### src/rtl/ps2_device_tx.sv
// PS/2 device-side transmitter: serialises one byte per handshake as an 11-bit
// frame, generating the PS/2 clock itself and backing off on host inhibit.
module ps2_device_tx #(
  parameter int unsigned HALF_CYC    = 2500,
  parameter int unsigned IDLE_CYC    = 2500,
  parameter int unsigned SYNC_MARGIN = 4
) (
  input  logic       clk,
  input  logic       reset,
  input  logic       en,
  input  logic [7:0] tx_data,
  input  logic       tx_valid,
  output logic       tx_ready,
  input  logic       ps2_clk_in,
  input  logic       ps2_data_in,
  output logic       ps2_clk_drv_low,
  output logic       ps2_data_drv_low,
  output logic       busy,
  output logic       aborted
);

  localparam int unsigned CNT_MAX = (IDLE_CYC > 2 * HALF_CYC) ? IDLE_CYC : 2 * HALF_CYC;
  localparam int unsigned CW      = $clog2(CNT_MAX + 1);

  localparam logic [CW-1:0] HALF_LAST = CW'(HALF_CYC - 1);
  localparam logic [CW-1:0] HOLD_LAST = CW'(2 * HALF_CYC - 1);
  localparam logic [CW-1:0] IDLE_LAST = CW'(IDLE_CYC - 1);
  localparam logic [CW-1:0] MARGIN    = CW'(SYNC_MARGIN);
  localparam logic [CW-1:0] CNT_ONE   = CW'(1);

  typedef enum logic [2:0] {
    S_IDLE,
    S_CHECK,
    S_BIT_HI,
    S_BIT_LO,
    S_HOLDOFF
  } state_t;

  state_t         state_q, state_d;
  logic [CW-1:0]  cnt_q, cnt_d;
  logic [3:0]     idx_q, idx_d;
  logic [7:0]     byte_q, byte_d;
  logic           clk_s1_q, clk_s_q;
  logic           dat_s1_q, dat_s_q;
  logic [10:0]    frame;
  logic           frame_bit;

  // Released lines read high, so the synchronisers come out of reset at 1.
  always_ff @(posedge clk or negedge reset) begin
    if (!reset) begin
      clk_s1_q <= 1'b1;
      clk_s_q  <= 1'b1;
      dat_s1_q <= 1'b1;
      dat_s_q  <= 1'b1;
      state_q  <= S_IDLE;
      cnt_q    <= '0;
      idx_q    <= '0;
      byte_q   <= '0;
    end else begin
      clk_s1_q <= ps2_clk_in;
      clk_s_q  <= clk_s1_q;
      dat_s1_q <= ps2_data_in;
      dat_s_q  <= dat_s1_q;
      state_q  <= state_d;
      cnt_q    <= cnt_d;
      idx_q    <= idx_d;
      byte_q   <= byte_d;
    end
  end

  assign tx_ready  = (state_q == S_IDLE) && en;
  assign busy      = (state_q != S_IDLE);
  assign frame     = {1'b1, ~^byte_q, byte_q, 1'b0};
  assign frame_bit = frame[idx_q];

  always_comb begin
    state_d          = state_q;
    cnt_d            = cnt_q;
    idx_d            = idx_q;
    byte_d           = byte_q;
    ps2_clk_drv_low  = 1'b0;
    ps2_data_drv_low = 1'b0;
    aborted          = 1'b0;

    case (state_q)
      S_IDLE: begin
        if (tx_valid && tx_ready) begin
          byte_d  = tx_data;
          cnt_d   = '0;
          state_d = S_CHECK;
        end
      end

      // Wait for both lines to stay high; a host request-to-send just stalls here.
      S_CHECK: begin
        if (clk_s_q && dat_s_q) begin
          if (cnt_q == IDLE_LAST) begin
            cnt_d   = '0;
            idx_d   = '0;
            state_d = S_BIT_HI;
          end else begin
            cnt_d = cnt_q + CNT_ONE;
          end
        end else begin
          cnt_d = '0;
        end
      end

      S_BIT_HI: begin
        ps2_data_drv_low = ~frame_bit;
        // Early cycles see our own low phase through the synchroniser, hence the mask.
        if ((cnt_q >= MARGIN) && !clk_s_q && (idx_q <= 4'd9)) begin
          ps2_data_drv_low = 1'b0;
          aborted          = 1'b1;
          cnt_d            = '0;
          state_d          = S_CHECK;
        end else if (cnt_q == HALF_LAST) begin
          cnt_d   = '0;
          state_d = S_BIT_LO;
        end else begin
          cnt_d = cnt_q + CNT_ONE;
        end
      end

      S_BIT_LO: begin
        ps2_clk_drv_low  = 1'b1;
        ps2_data_drv_low = ~frame_bit;
        if (cnt_q == HALF_LAST) begin
          cnt_d = '0;
          if (idx_q == 4'd10) begin
            state_d = S_HOLDOFF;
          end else begin
            idx_d   = idx_q + 4'd1;
            state_d = S_BIT_HI;
          end
        end else begin
          cnt_d = cnt_q + CNT_ONE;
        end
      end

      S_HOLDOFF: begin
        if (cnt_q == HOLD_LAST) begin
          cnt_d   = '0;
          state_d = S_IDLE;
        end else begin
          cnt_d = cnt_q + CNT_ONE;
        end
      end

      default: state_d = S_IDLE;
    endcase
  end

endmodule

### config.mk
export PLATFORM = ihp-sg13g2
export DESIGN_NAME = ps2_device_tx
export DESIGN_NICKNAME = d
export VERILOG_FILES = /design/src/rtl/ps2_device_tx.sv
export SDC_FILE = /design/constraint.sdc
export NUM_CORES = 1
export LEC_CHECK = 0
export ABC_AREA = 0
export BUFFER_PORTS_ARGS = -buffer_cell sg13g2_buf_2
export CAP_MARGIN = 20
export CELL_PAD_IN_SITES_DETAIL_PLACEMENT = 0
export CELL_PAD_IN_SITES_GLOBAL_PLACEMENT = 1
export CORE_MARGIN = 20
export CORE_UTILIZATION = 40
export CTS_CLUSTER_DIAMETER = 100
export DETAILED_ROUTE_END_ITERATION = 10
export GPL_TIMING_DRIVEN = 0
export PLACE_DENSITY_LB_ADDON = 0.2
export SYNTH_ARGS = -nofsm -noshare
export SYNTH_HDL_FRONTEND = slang
export SYNTH_SLANG_ARGS = --single-unit
export TNS_END_PERCENT = 1
### constraint.sdc
create_clock -name clk -period 1.1 [get_ports clk]
set_input_delay 0 -clock clk [delete_from_list [all_inputs] [get_ports clk]]
set_output_delay 0 -clock clk [all_outputs]
set_load 0.02 [all_outputs]
==> results of run 1 <==
==> cell families after synthesis <==
kind of cell / count (synthesis) / synth area share
and+or+nand+nor: 83 / 0.237
DFF: 32 / 0.484
AOI/OAI and AO/OA: 26 / 0.0806
xor gates and xnor gates: 19 / 0.0851
buffers and inverters: 17 / 0.0347
muxes: 13 / 0.0789
==> power groups by stage <==
stage	sequential [mW]	clock (mW)	combinational, mW
after floorplan	2.03	0	0.831
after global placement	2.07	0	1.07
after detailed placement	2.09	0	1.08
after CTS	2.09	0.589	1.23
after global routing	2.11	0.639	1.39
final	2.09	0.569	1.27
==> state kept, by name, indices dropped and copies added, names as in the netlist <==
name,flops
byte_q,8
clk_s1_q,1
clk_s_q,1
cnt_q,13
dat_s1_q,1
dat_s_q,1
idx_q,4
state_q,3
==> per-layer routing <==
layer | part of all wire | track usage
Metal2 | 0.51 | 0.131
Metal3 | 0.46 | 0.0890
Metal4 | 0.028 | 0.00332
Metal5 | 0 | 0
==> cells in the final DEF, fill, tap and decap left out, drive strengths merged <==
cell type	n
buf	54
dfrbpq	32
nor2	21
xnor2	19
a21oi	13
inv	12
mux2	12
dlygate4sd3	10
nand2	9
nor3	9
o21ai	8
and2	7
nor4	7
nor2b	6
nand3	6
nand4	4
and3	4
nand2b	4
or2	3
a221oi	2
a21o	2
and4	2
mux4	1
nand3b	1
a22oi	1
==> stage by stage <==
stage / utilization / instance area (µm²) / total power [mW]
finish: 0.519 / 4050 / 3.93
global route: 0.519 / 4050 / 4.14
CTS: 0.507 / 3960 / 3.91
detailed placement: 0.443 / 3450 / 3.17
global placement: 0.436 / 3400 / 3.14
floorplan: - / 3240 / 2.86
==> layout make-up <==
cell class | instances | area (µm²) | share of cell area
inverter | 12 | 65.3 | 0.0161
clock buffer | 9 | 131 | 0.0323
sequential | 32 | 1580 | 0.390
timing repair buffer | 50 | 548 | 0.135
multi-input combinational | 141 | 1660 | 0.411
buffer | 5 | 61.7 | 0.0152
==> timing repair <==
action / 4_1_cts / 5_1_grt
endpoints found under the setup margin: 21 / 30
hold buffers: 10 / 0
endpoints found under the hold margin: 10 / 0
gates resized for setup: 25 / 9
pin swaps: 16 / 7
setup buffers: 14 / 2
==> path summary, 6_finish.rpt <==
kind / startpoint / to / slack [ns] / cells past startpoint
setup / recovery: idx_q[1]$_DFFE_PN0P_ / cnt_q[11]$_DFFE_PN0P_ / -0.13 / 8
hold / removal: reset / state_q[1]$_DFFE_PN0P_ / 0.12 / 2
setup reg to reg: idx_q[1]$_DFFE_PN0P_ / cnt_q[11]$_DFFE_PN0P_ / -0.13 / 8
hold reg to reg: dat_s1_q$_DFF_PN1_ / dat_s_q$_DFF_PN1_ / 0.20 / 0
max in group asynchronous: reset / cnt_q[0]$_DFFE_PN0P_ / 0.40 / 4
min in group clk: tx_valid / cnt_q[6]$_DFFE_PN0P_ / 0.17 / 4
==> flow_summary.ini, run 1 <==
[setup_path]
crit_chain = buf_4 -> buf_16 -> o21ai_1 -> and2_2 -> a21oi_2 -> buf_1 -> o21ai_1 -> a21oi_1
cp_data_required_time_ns = 1.19
cp_slowest_cell = o21ai_1
crit_top_cell = o21ai_1
max_stage_delay_ns = 0.23
crit_type = reg -> reg
start_kind = flip-flop
critPathTopFamily = compound AO/OA/AOI/OAI gates
cp-end-kind = flip-flop
cp_num_buf_inv = 3
path_max_fanout = 8
cp.arrival_ns = 1.32

[clocking]
clock_sinks = 32
cts_made_buffers = 9
htreeDepth = 3
root_buffer = buf_4
cts.path.max_buffers = 2
tritoncts = done
insertion_delay_ns = 0.22
path_clk_slew_ns = 0.04

[synth]
synthCells = 190
seq_area_frac_synth = 0.484
syn-cell-area_um2 = 3240
yosys.area.top_type = dfrbpq_1
synth_nets = 204
synth_warnings = 1
yosysMostFrequentCell = dfrbpq_1
synthDistinctLibCells = 30
ys_seq_elements = 32
synth.avg_cell_area_um2 = 17.1
synth.top_cells.by_area = dfrbpq_1, xnor2_1, mux2_1
synth_top_cells_by_count = dfrbpq_1, nor2_1, xnor2_1
yosys_most_used_dff = dfrbpq_1
yosysTopAreaCellShare = 0.484

[floorplanning]
dieArea_um2 = 16900
io_pins = 19
fp.dieW_um = 130
taps = 0
start_util = 0.415
die_h_um = 130
coreArea_um2 = 7800
rows = 23

[route]
drc_errors = 0
wire_per_inst_um = 25.4
wl_metal4_um = 175
vias_per_cell = 6.27
metal2Wirelength_um = 3210
drtPass1Iterations = 4
wl_um = 6320
drt-initial-drc-count = 82
vias = 1562
dr_wl_metal3_um = 2930
ant_nets = 0

[timing]
post-route-period-util = 1.12
rsz0062_at_grt = true
worst_slew_pin_slew_ns = 0.278
layout_min_cycle_time_ns = 1.23
finalClockSkew_ns = 0.00423
timing.fmax_mhz = 810
fanout_violations = 0
max_slew_margin = 0.889
setup_tns_ns = -1.70
slew_viol_final = 0
fin_hold_ws_ns = 0.120
setup_violations = 20
hold_violations = 0
fin_ws_ns = -0.134

[pwr]
p_int_mw = 2.85
seq_power_share = 0.531
power_frac_comb = 0.324
p_switching_mw = 1.08
netSwitchingFraction = 0.274
vdd.ir_drop.worst_uv = 6410
clkPwrFrac = 0.145
p_leak_nw = 258
p_per_area_nw_per_um2 = 971

[finish]
area_growth_pct = 24.9
diodes = 0
fillers = 451
drive_above_1_share = 0.245
nNetsFinal = 265
fin_cells = 249

[global_route]
grt_max_degree = 9
grt_pass1_vias = 1718
overflow = 0
antenna_found_initial = 0
grt_usage = 0.0543
grt_pass1_wl_um = 10300

[run_status]
status = complete, but fails checks
violations = setup timing

[place]
place.gp.congestion = 0.519
placed_cells = 215
portBuffers = 18
dp_worst_setup_slack_ns = -0.369
hpwl_um = 4490

[job]
max_cap_viol_count = 0

[worst_hold_path]
hp-class = in -> async
Power figures use the tool's default switching activity.
==> inputs of run 2 (changes only) <==
--- a/config.mk
+++ b/config.mk
@@ -12,10 +12,12 @@
 export CELL_PAD_IN_SITES_GLOBAL_PLACEMENT = 1
 export CORE_MARGIN = 20
 export CORE_UTILIZATION = 40
+export CTS_BUF_LIST = sg13g2_buf_8
 export CTS_CLUSTER_DIAMETER = 100
 export DETAILED_ROUTE_END_ITERATION = 10
 export GPL_TIMING_DRIVEN = 0
-export PLACE_DENSITY_LB_ADDON = 0.2
+export PLACE_DENSITY_LB_ADDON = 0.12
+export SETUP_SLACK_MARGIN = 0.2
 export SYNTH_ARGS = -nofsm -noshare
 export SYNTH_HDL_FRONTEND = slang
 export SYNTH_SLANG_ARGS = --single-unit
==> flow_summary.ini, run 2 (same netlist as run 1, synthesis figures left out) <==
[clocking]
tritoncts = done
path_clk_slew_ns = 0.03
insertion_delay_ns = 0.17
cts.path.max_buffers = 2
root_buffer = buf_8
cts_made_buffers = 9
clock_sinks = 32
htreeDepth = 3

[timing]
fanout_violations = 0
layout_min_cycle_time_ns = 1.21
setup_violations = 18
fin_ws_ns = -0.110
slew_viol_final = 0
hold_violations = 0
finalClockSkew_ns = 0.00364
rsz0062_at_grt = true
post-route-period-util = 1.10
max_slew_margin = 0.909
worst_slew_pin_slew_ns = 0.229
setup_tns_ns = -0.913
fin_hold_ws_ns = 0.0212
timing.fmax_mhz = 826

[finish]
area_growth_pct = 26.9
fin_area_um2 = 4110
diodes = 0
drive_above_1_share = 0.305
top_register = cnt_q
nNetsFinal = 258
final_cell_mix = buf_2, dfrbpq_1, inv_1, xnor2_1, nor2_1
fin_cells = 249
largest_reg_flops = 13
final_common_cell = buf_2
top_regs = cnt_q (13), byte_q (8), idx_q (4)

[route]
metal2Wirelength_um = 2950
drtPass1Iterations = 4
drc_errors = 0
drt-initial-drc-count = 68
wire_per_inst_um = 24.0
vias = 1541
wl_um = 5990
dr_wl_metal3_um = 2840
ant_nets = 0
wl_metal4_um = 189
vias_per_cell = 6.19

[pwr]
p_int_mw = 3.22
vdd.ir_drop.worst_uv = 8760
clkPwrFrac = 0.221
total_power_mw = 4.39
p_leak_nw = 259
p_switching_mw = 1.18
netSwitchingFraction = 0.268
p_per_area_nw_per_um2 = 1070
power_frac_comb = 0.308
seq_power_share = 0.471

[floorplanning]
dieArea_um2 = 16900
io_pins = 19
taps = 0
start_util = 0.415
fp.dieW_um = 130
die_h_um = 130
rows = 23
coreArea_um2 = 7800

[place]
placed_cell_area_um2 = 3460
portBuffers = 18
hpwl_um = 4230
place.gp.congestion = 0.515
placed_cells = 215

[setup_path]
r2r_cells = 6
rrSetupSlack_ns = -0.11
cp_num_buf_inv = 1
cp-end-kind = flip-flop
cp.arrival_ns = 1.26
max_stage_delay_ns = 0.21
cp_data_required_time_ns = 1.15
reg2reg_to = state_q[0]$_DFFE_PN0P_
cp_slowest_cell = mux2_1
crit_chain = buf_2 -> nand4_1 -> nor4_2 -> a21oi_2 -> a221oi_1 -> mux2_1
start_kind = flip-flop
critPathTopFamily = compound AO/OA/AOI/OAI gates
path_max_fanout = 4
rr_startpoint = cnt_q[2]$_DFFE_PN0P_
crit_type = reg -> reg

[run_status]
status = complete, but fails checks
violations = setup timing

[global_route]
grt_usage = 0.0501
grt_pass1_vias = 1603
grt_max_degree = 9
overflow = 0
antenna_found_initial = 0
grt_pass1_wl_um = 9580

[worst_hold_path]
hp-class = in -> async

[job]
max_cap_viol_count = 0
[run 2: cell count changes in the layout (fill, tap and decap cells not counted), sizes merged]
cell / before / now
buf: 54 / 55
dlygate4sd3: 10 / 2
inv: 12 / 19
[run 2: final cells by class]
cell class / count / area, µm²
fill: 431 / 3690
multi-input combinational: 141 / 1680
sequential: 32 / 1590
timing repair buffer: 43 / 443
clock buffer: 9 / 212
buffer: 5 / 83.5
inverter: 12 / 65.3
clock inverter: 7 / 38.1
[run 2: what timing repair did]
action	in CTS	in global routing
pin swaps	23	15
setup endpoints to repair	30	31
hold buffers	2	0
setup buffers	13	3
hold endpoints to repair	2	0
resized for setup	39	6
gates cloned	0	0
[run 2: how the worst max path moves through the flow]
stage	from	endpoint	slack [ns]	depth (start not counted)
floorplan	cnt_q[9]$_DFFE_PN0P_	state_q[0]$_DFFE_PN0P_	0.02	5
global placement	state_q[1]$_DFFE_PN0P_	cnt_q[3]$_DFFE_PN0P_	-0.25	5
detailed placement	state_q[1]$_DFFE_PN0P_	cnt_q[3]$_DFFE_PN0P_	-0.37	6
CTS	idx_q[1]$_DFFE_PN0P_	state_q[0]$_DFFE_PN0P_	-0.09	7
global route	cnt_q[9]$_DFFE_PN0P_	cnt_q[6]$_DFFE_PN0P_	-0.16	6
finish	cnt_q[2]$_DFFE_PN0P_	state_q[0]$_DFFE_PN0P_	-0.11	6
[run 2: per-stage QoR]
step | setup WS [ns] | util
final | -0.110 | 0.527
after global routing | -0.163 | 0.527
after CTS | -0.0886 | 0.520
after detailed placement | -0.373 | 0.444
after global placement | -0.250 | 0.437
after floorplan | 0.0243 | -
[run 2: metal layers]
metal,part of all wire,GRT usage
Metal5,0,0
Metal2,0.49,0.122
Metal4,0.032,0.00194
Metal3,0.47,0.0823
[run 2: power by group through the flow]
stage | registers, mW | logic (mW) | clock network, mW
after floorplan | 2.03 | 0.827 | 0
after global placement | 2.07 | 1.05 | 0
after detailed placement | 2.08 | 1.09 | 0
after CTS | 2.08 | 1.30 | 0.986
after global routing | 2.09 | 1.46 | 1.04
final | 2.07 | 1.35 | 0.971
==> inputs of run 3 (changes only) <==
--- a/config.mk
+++ b/config.mk
@@ -21,4 +21,4 @@
 export SYNTH_ARGS = -nofsm -noshare
 export SYNTH_HDL_FRONTEND = slang
 export SYNTH_SLANG_ARGS = --single-unit
-export TNS_END_PERCENT = 1
+export TNS_END_PERCENT = 10
==> flow_summary.ini, run 3 (same netlist as run 1, synthesis figures left out) <==
[timing]
worst_slew_pin_slew_ns = 0.229
fin_ws_ns = -0.0948
setup_violations = 16
post-route-period-util = 1.09
layout_min_cycle_time_ns = 1.19
fanout_violations = 0
max_slew_margin = 0.909
setup_tns_ns = -0.920
timing.fmax_mhz = 837
slew_viol_final = 0
hold_violations = 0
finalClockSkew_ns = 0.00325
rsz0062_at_grt = true
fin_hold_ws_ns = 0.0228

[pwr]
p_per_area_nw_per_um2 = 1060
seq_power_share = 0.476
total_power_mw = 4.35
p_switching_mw = 1.16
power_frac_comb = 0.302
netSwitchingFraction = 0.267
vdd.ir_drop.worst_uv = 8740
p_int_mw = 3.19
p_leak_nw = 258
clkPwrFrac = 0.223

[finish]
final_common_cell = buf_2
regArea_um2 = 1590
fillers = 429
multi_input_area_um2 = 1680
top_regs = cnt_q (13), byte_q (8), idx_q (4)
largest_reg_flops = 13
nNetsFinal = 264
fin_cells = 255
final_cell_mix = buf_2, buf_1, dfrbpq_1
area_growth_pct = 26.8
drive_above_1_share = 0.294
top_register = cnt_q
fin_area_um2 = 4110
diodes = 0

[setup_path]
crit_type = reg -> reg
rr_startpoint = cnt_q[3]$_DFFE_PN0P_
cp-end-kind = flip-flop
start_kind = flip-flop
cp_data_required_time_ns = 1.15
path_max_fanout = 5
cp.arrival_ns = 1.25
startpoint = cnt_q[3]$_DFFE_PN0P_

[run_status]
violations = setup timing
status = complete, but fails checks

[floorplanning]
coreArea_um2 = 7800
io_pins = 19
rows = 23
fp.dieW_um = 130
die_h_um = 130
taps = 0
start_util = 0.415
dieArea_um2 = 16900

[clocking]
htreeDepth = 3
cts.path.max_buffers = 2
insertion_delay_ns = 0.17
tritoncts = done
clock_sinks = 32
cts_made_buffers = 9
root_buffer = buf_8
path_clk_slew_ns = 0.03

[place]
hpwl_um = 4230
placed_cell_area_um2 = 3460
place.gp.congestion = 0.515
portBuffers = 18
placed_cells = 215

[job]
max_cap_viol_count = 0

[global_route]
grt_pass1_wl_um = 9710
antenna_found_initial = 0
grt_usage = 0.0508
grt_max_degree = 9
overflow = 0
grt_pass1_vias = 1631

[route]
vias_per_cell = 6.17
drtPass1Iterations = 4
drc_errors = 0
ant_nets = 0
wl_um = 5990
vias = 1573
drt-initial-drc-count = 124
wire_per_inst_um = 23.5

[worst_hold_path]
hp-class = in -> async
## run 3: area by class of cell
type	count	share of cell area
plain buffers	5	0.0172
clock buffers	9	0.0517
clock inverters	7	0.00928
inverters	12	0.0159
multi-input cells	141	0.409
flip-flops and latches	32	0.387
repair buffers	49	0.110
## run 3: worst max-delay path, stage by stage, from the launching register on
cell and delay [ns]:
dfrbpq_2 0.19, nor4_2 0.19, nand4_1 0.21, a21oi_2 0.17, buf_1 0.10, buf_1 0.07, a21o_1 0.07, mux2_1 0.09
## run 3: routing by layer
| layer | vias to the layer above | GRT usage | routed length, µm |
|---|---|---|---|
| Metal1 | 808 | - | - |
| Metal2 | 712 | 0.124 | 2830 |
| Metal3 | 53 | 0.0833 | 2850 |
| Metal4 | 0 | 0.00138 | 308 |
| Metal5 | - | 0 | 0 |
## run 3: timing repair
item	in CTS	in global routing
endpoints found under the hold margin	2	0
resized for setup	37	5
cloned	0	0
setup buffers	19	3
hold buffers	2	0
pin swaps	25	9
setup endpoints to repair	30	31
## run 3: final timing paths
kind / to / slack [ns] / depth (start not counted)
max in group asynchronous: clk_s1_q$_DFF_PN1_ / 0.53 / 3
worst min-delay path: state_q[2]$_DFFE_PN0P_ / 0.02 / 1
worst min register to register: clk_s_q$_DFF_PN1_ / 0.19 / 0
worst max-delay path: state_q[1]$_DFFE_PN0P_ / -0.09 / 7
min in group clk: byte_q[4]$_DFFE_PN0P_ / 0.02 / 2
worst max register to register: state_q[1]$_DFFE_PN0P_ / -0.09 / 7
## run 3: power by group through the flow
stage	logic [mW]	clock network, mW	registers [mW]
floorplan	0.827	0	2.03
global placement	1.05	0	2.07
detailed placement	1.09	0	2.08
CTS	1.28	0.986	2.07
global route	1.44	1.04	2.10
finish	1.31	0.969	2.07
## run 3: metrics by stage
| stage | setup WS, ns | util |
|---|---|---|
| 2_1_floorplan | 0.0243 | - |
| 3_3_place_gp | -0.250 | 0.437 |
| 5_1_grt | -0.171 | 0.526 |
| 4_1_cts | -0.0884 | 0.521 |
| 3_5_place_dp | -0.373 | 0.444 |
| 6_report | -0.0948 | 0.526 |
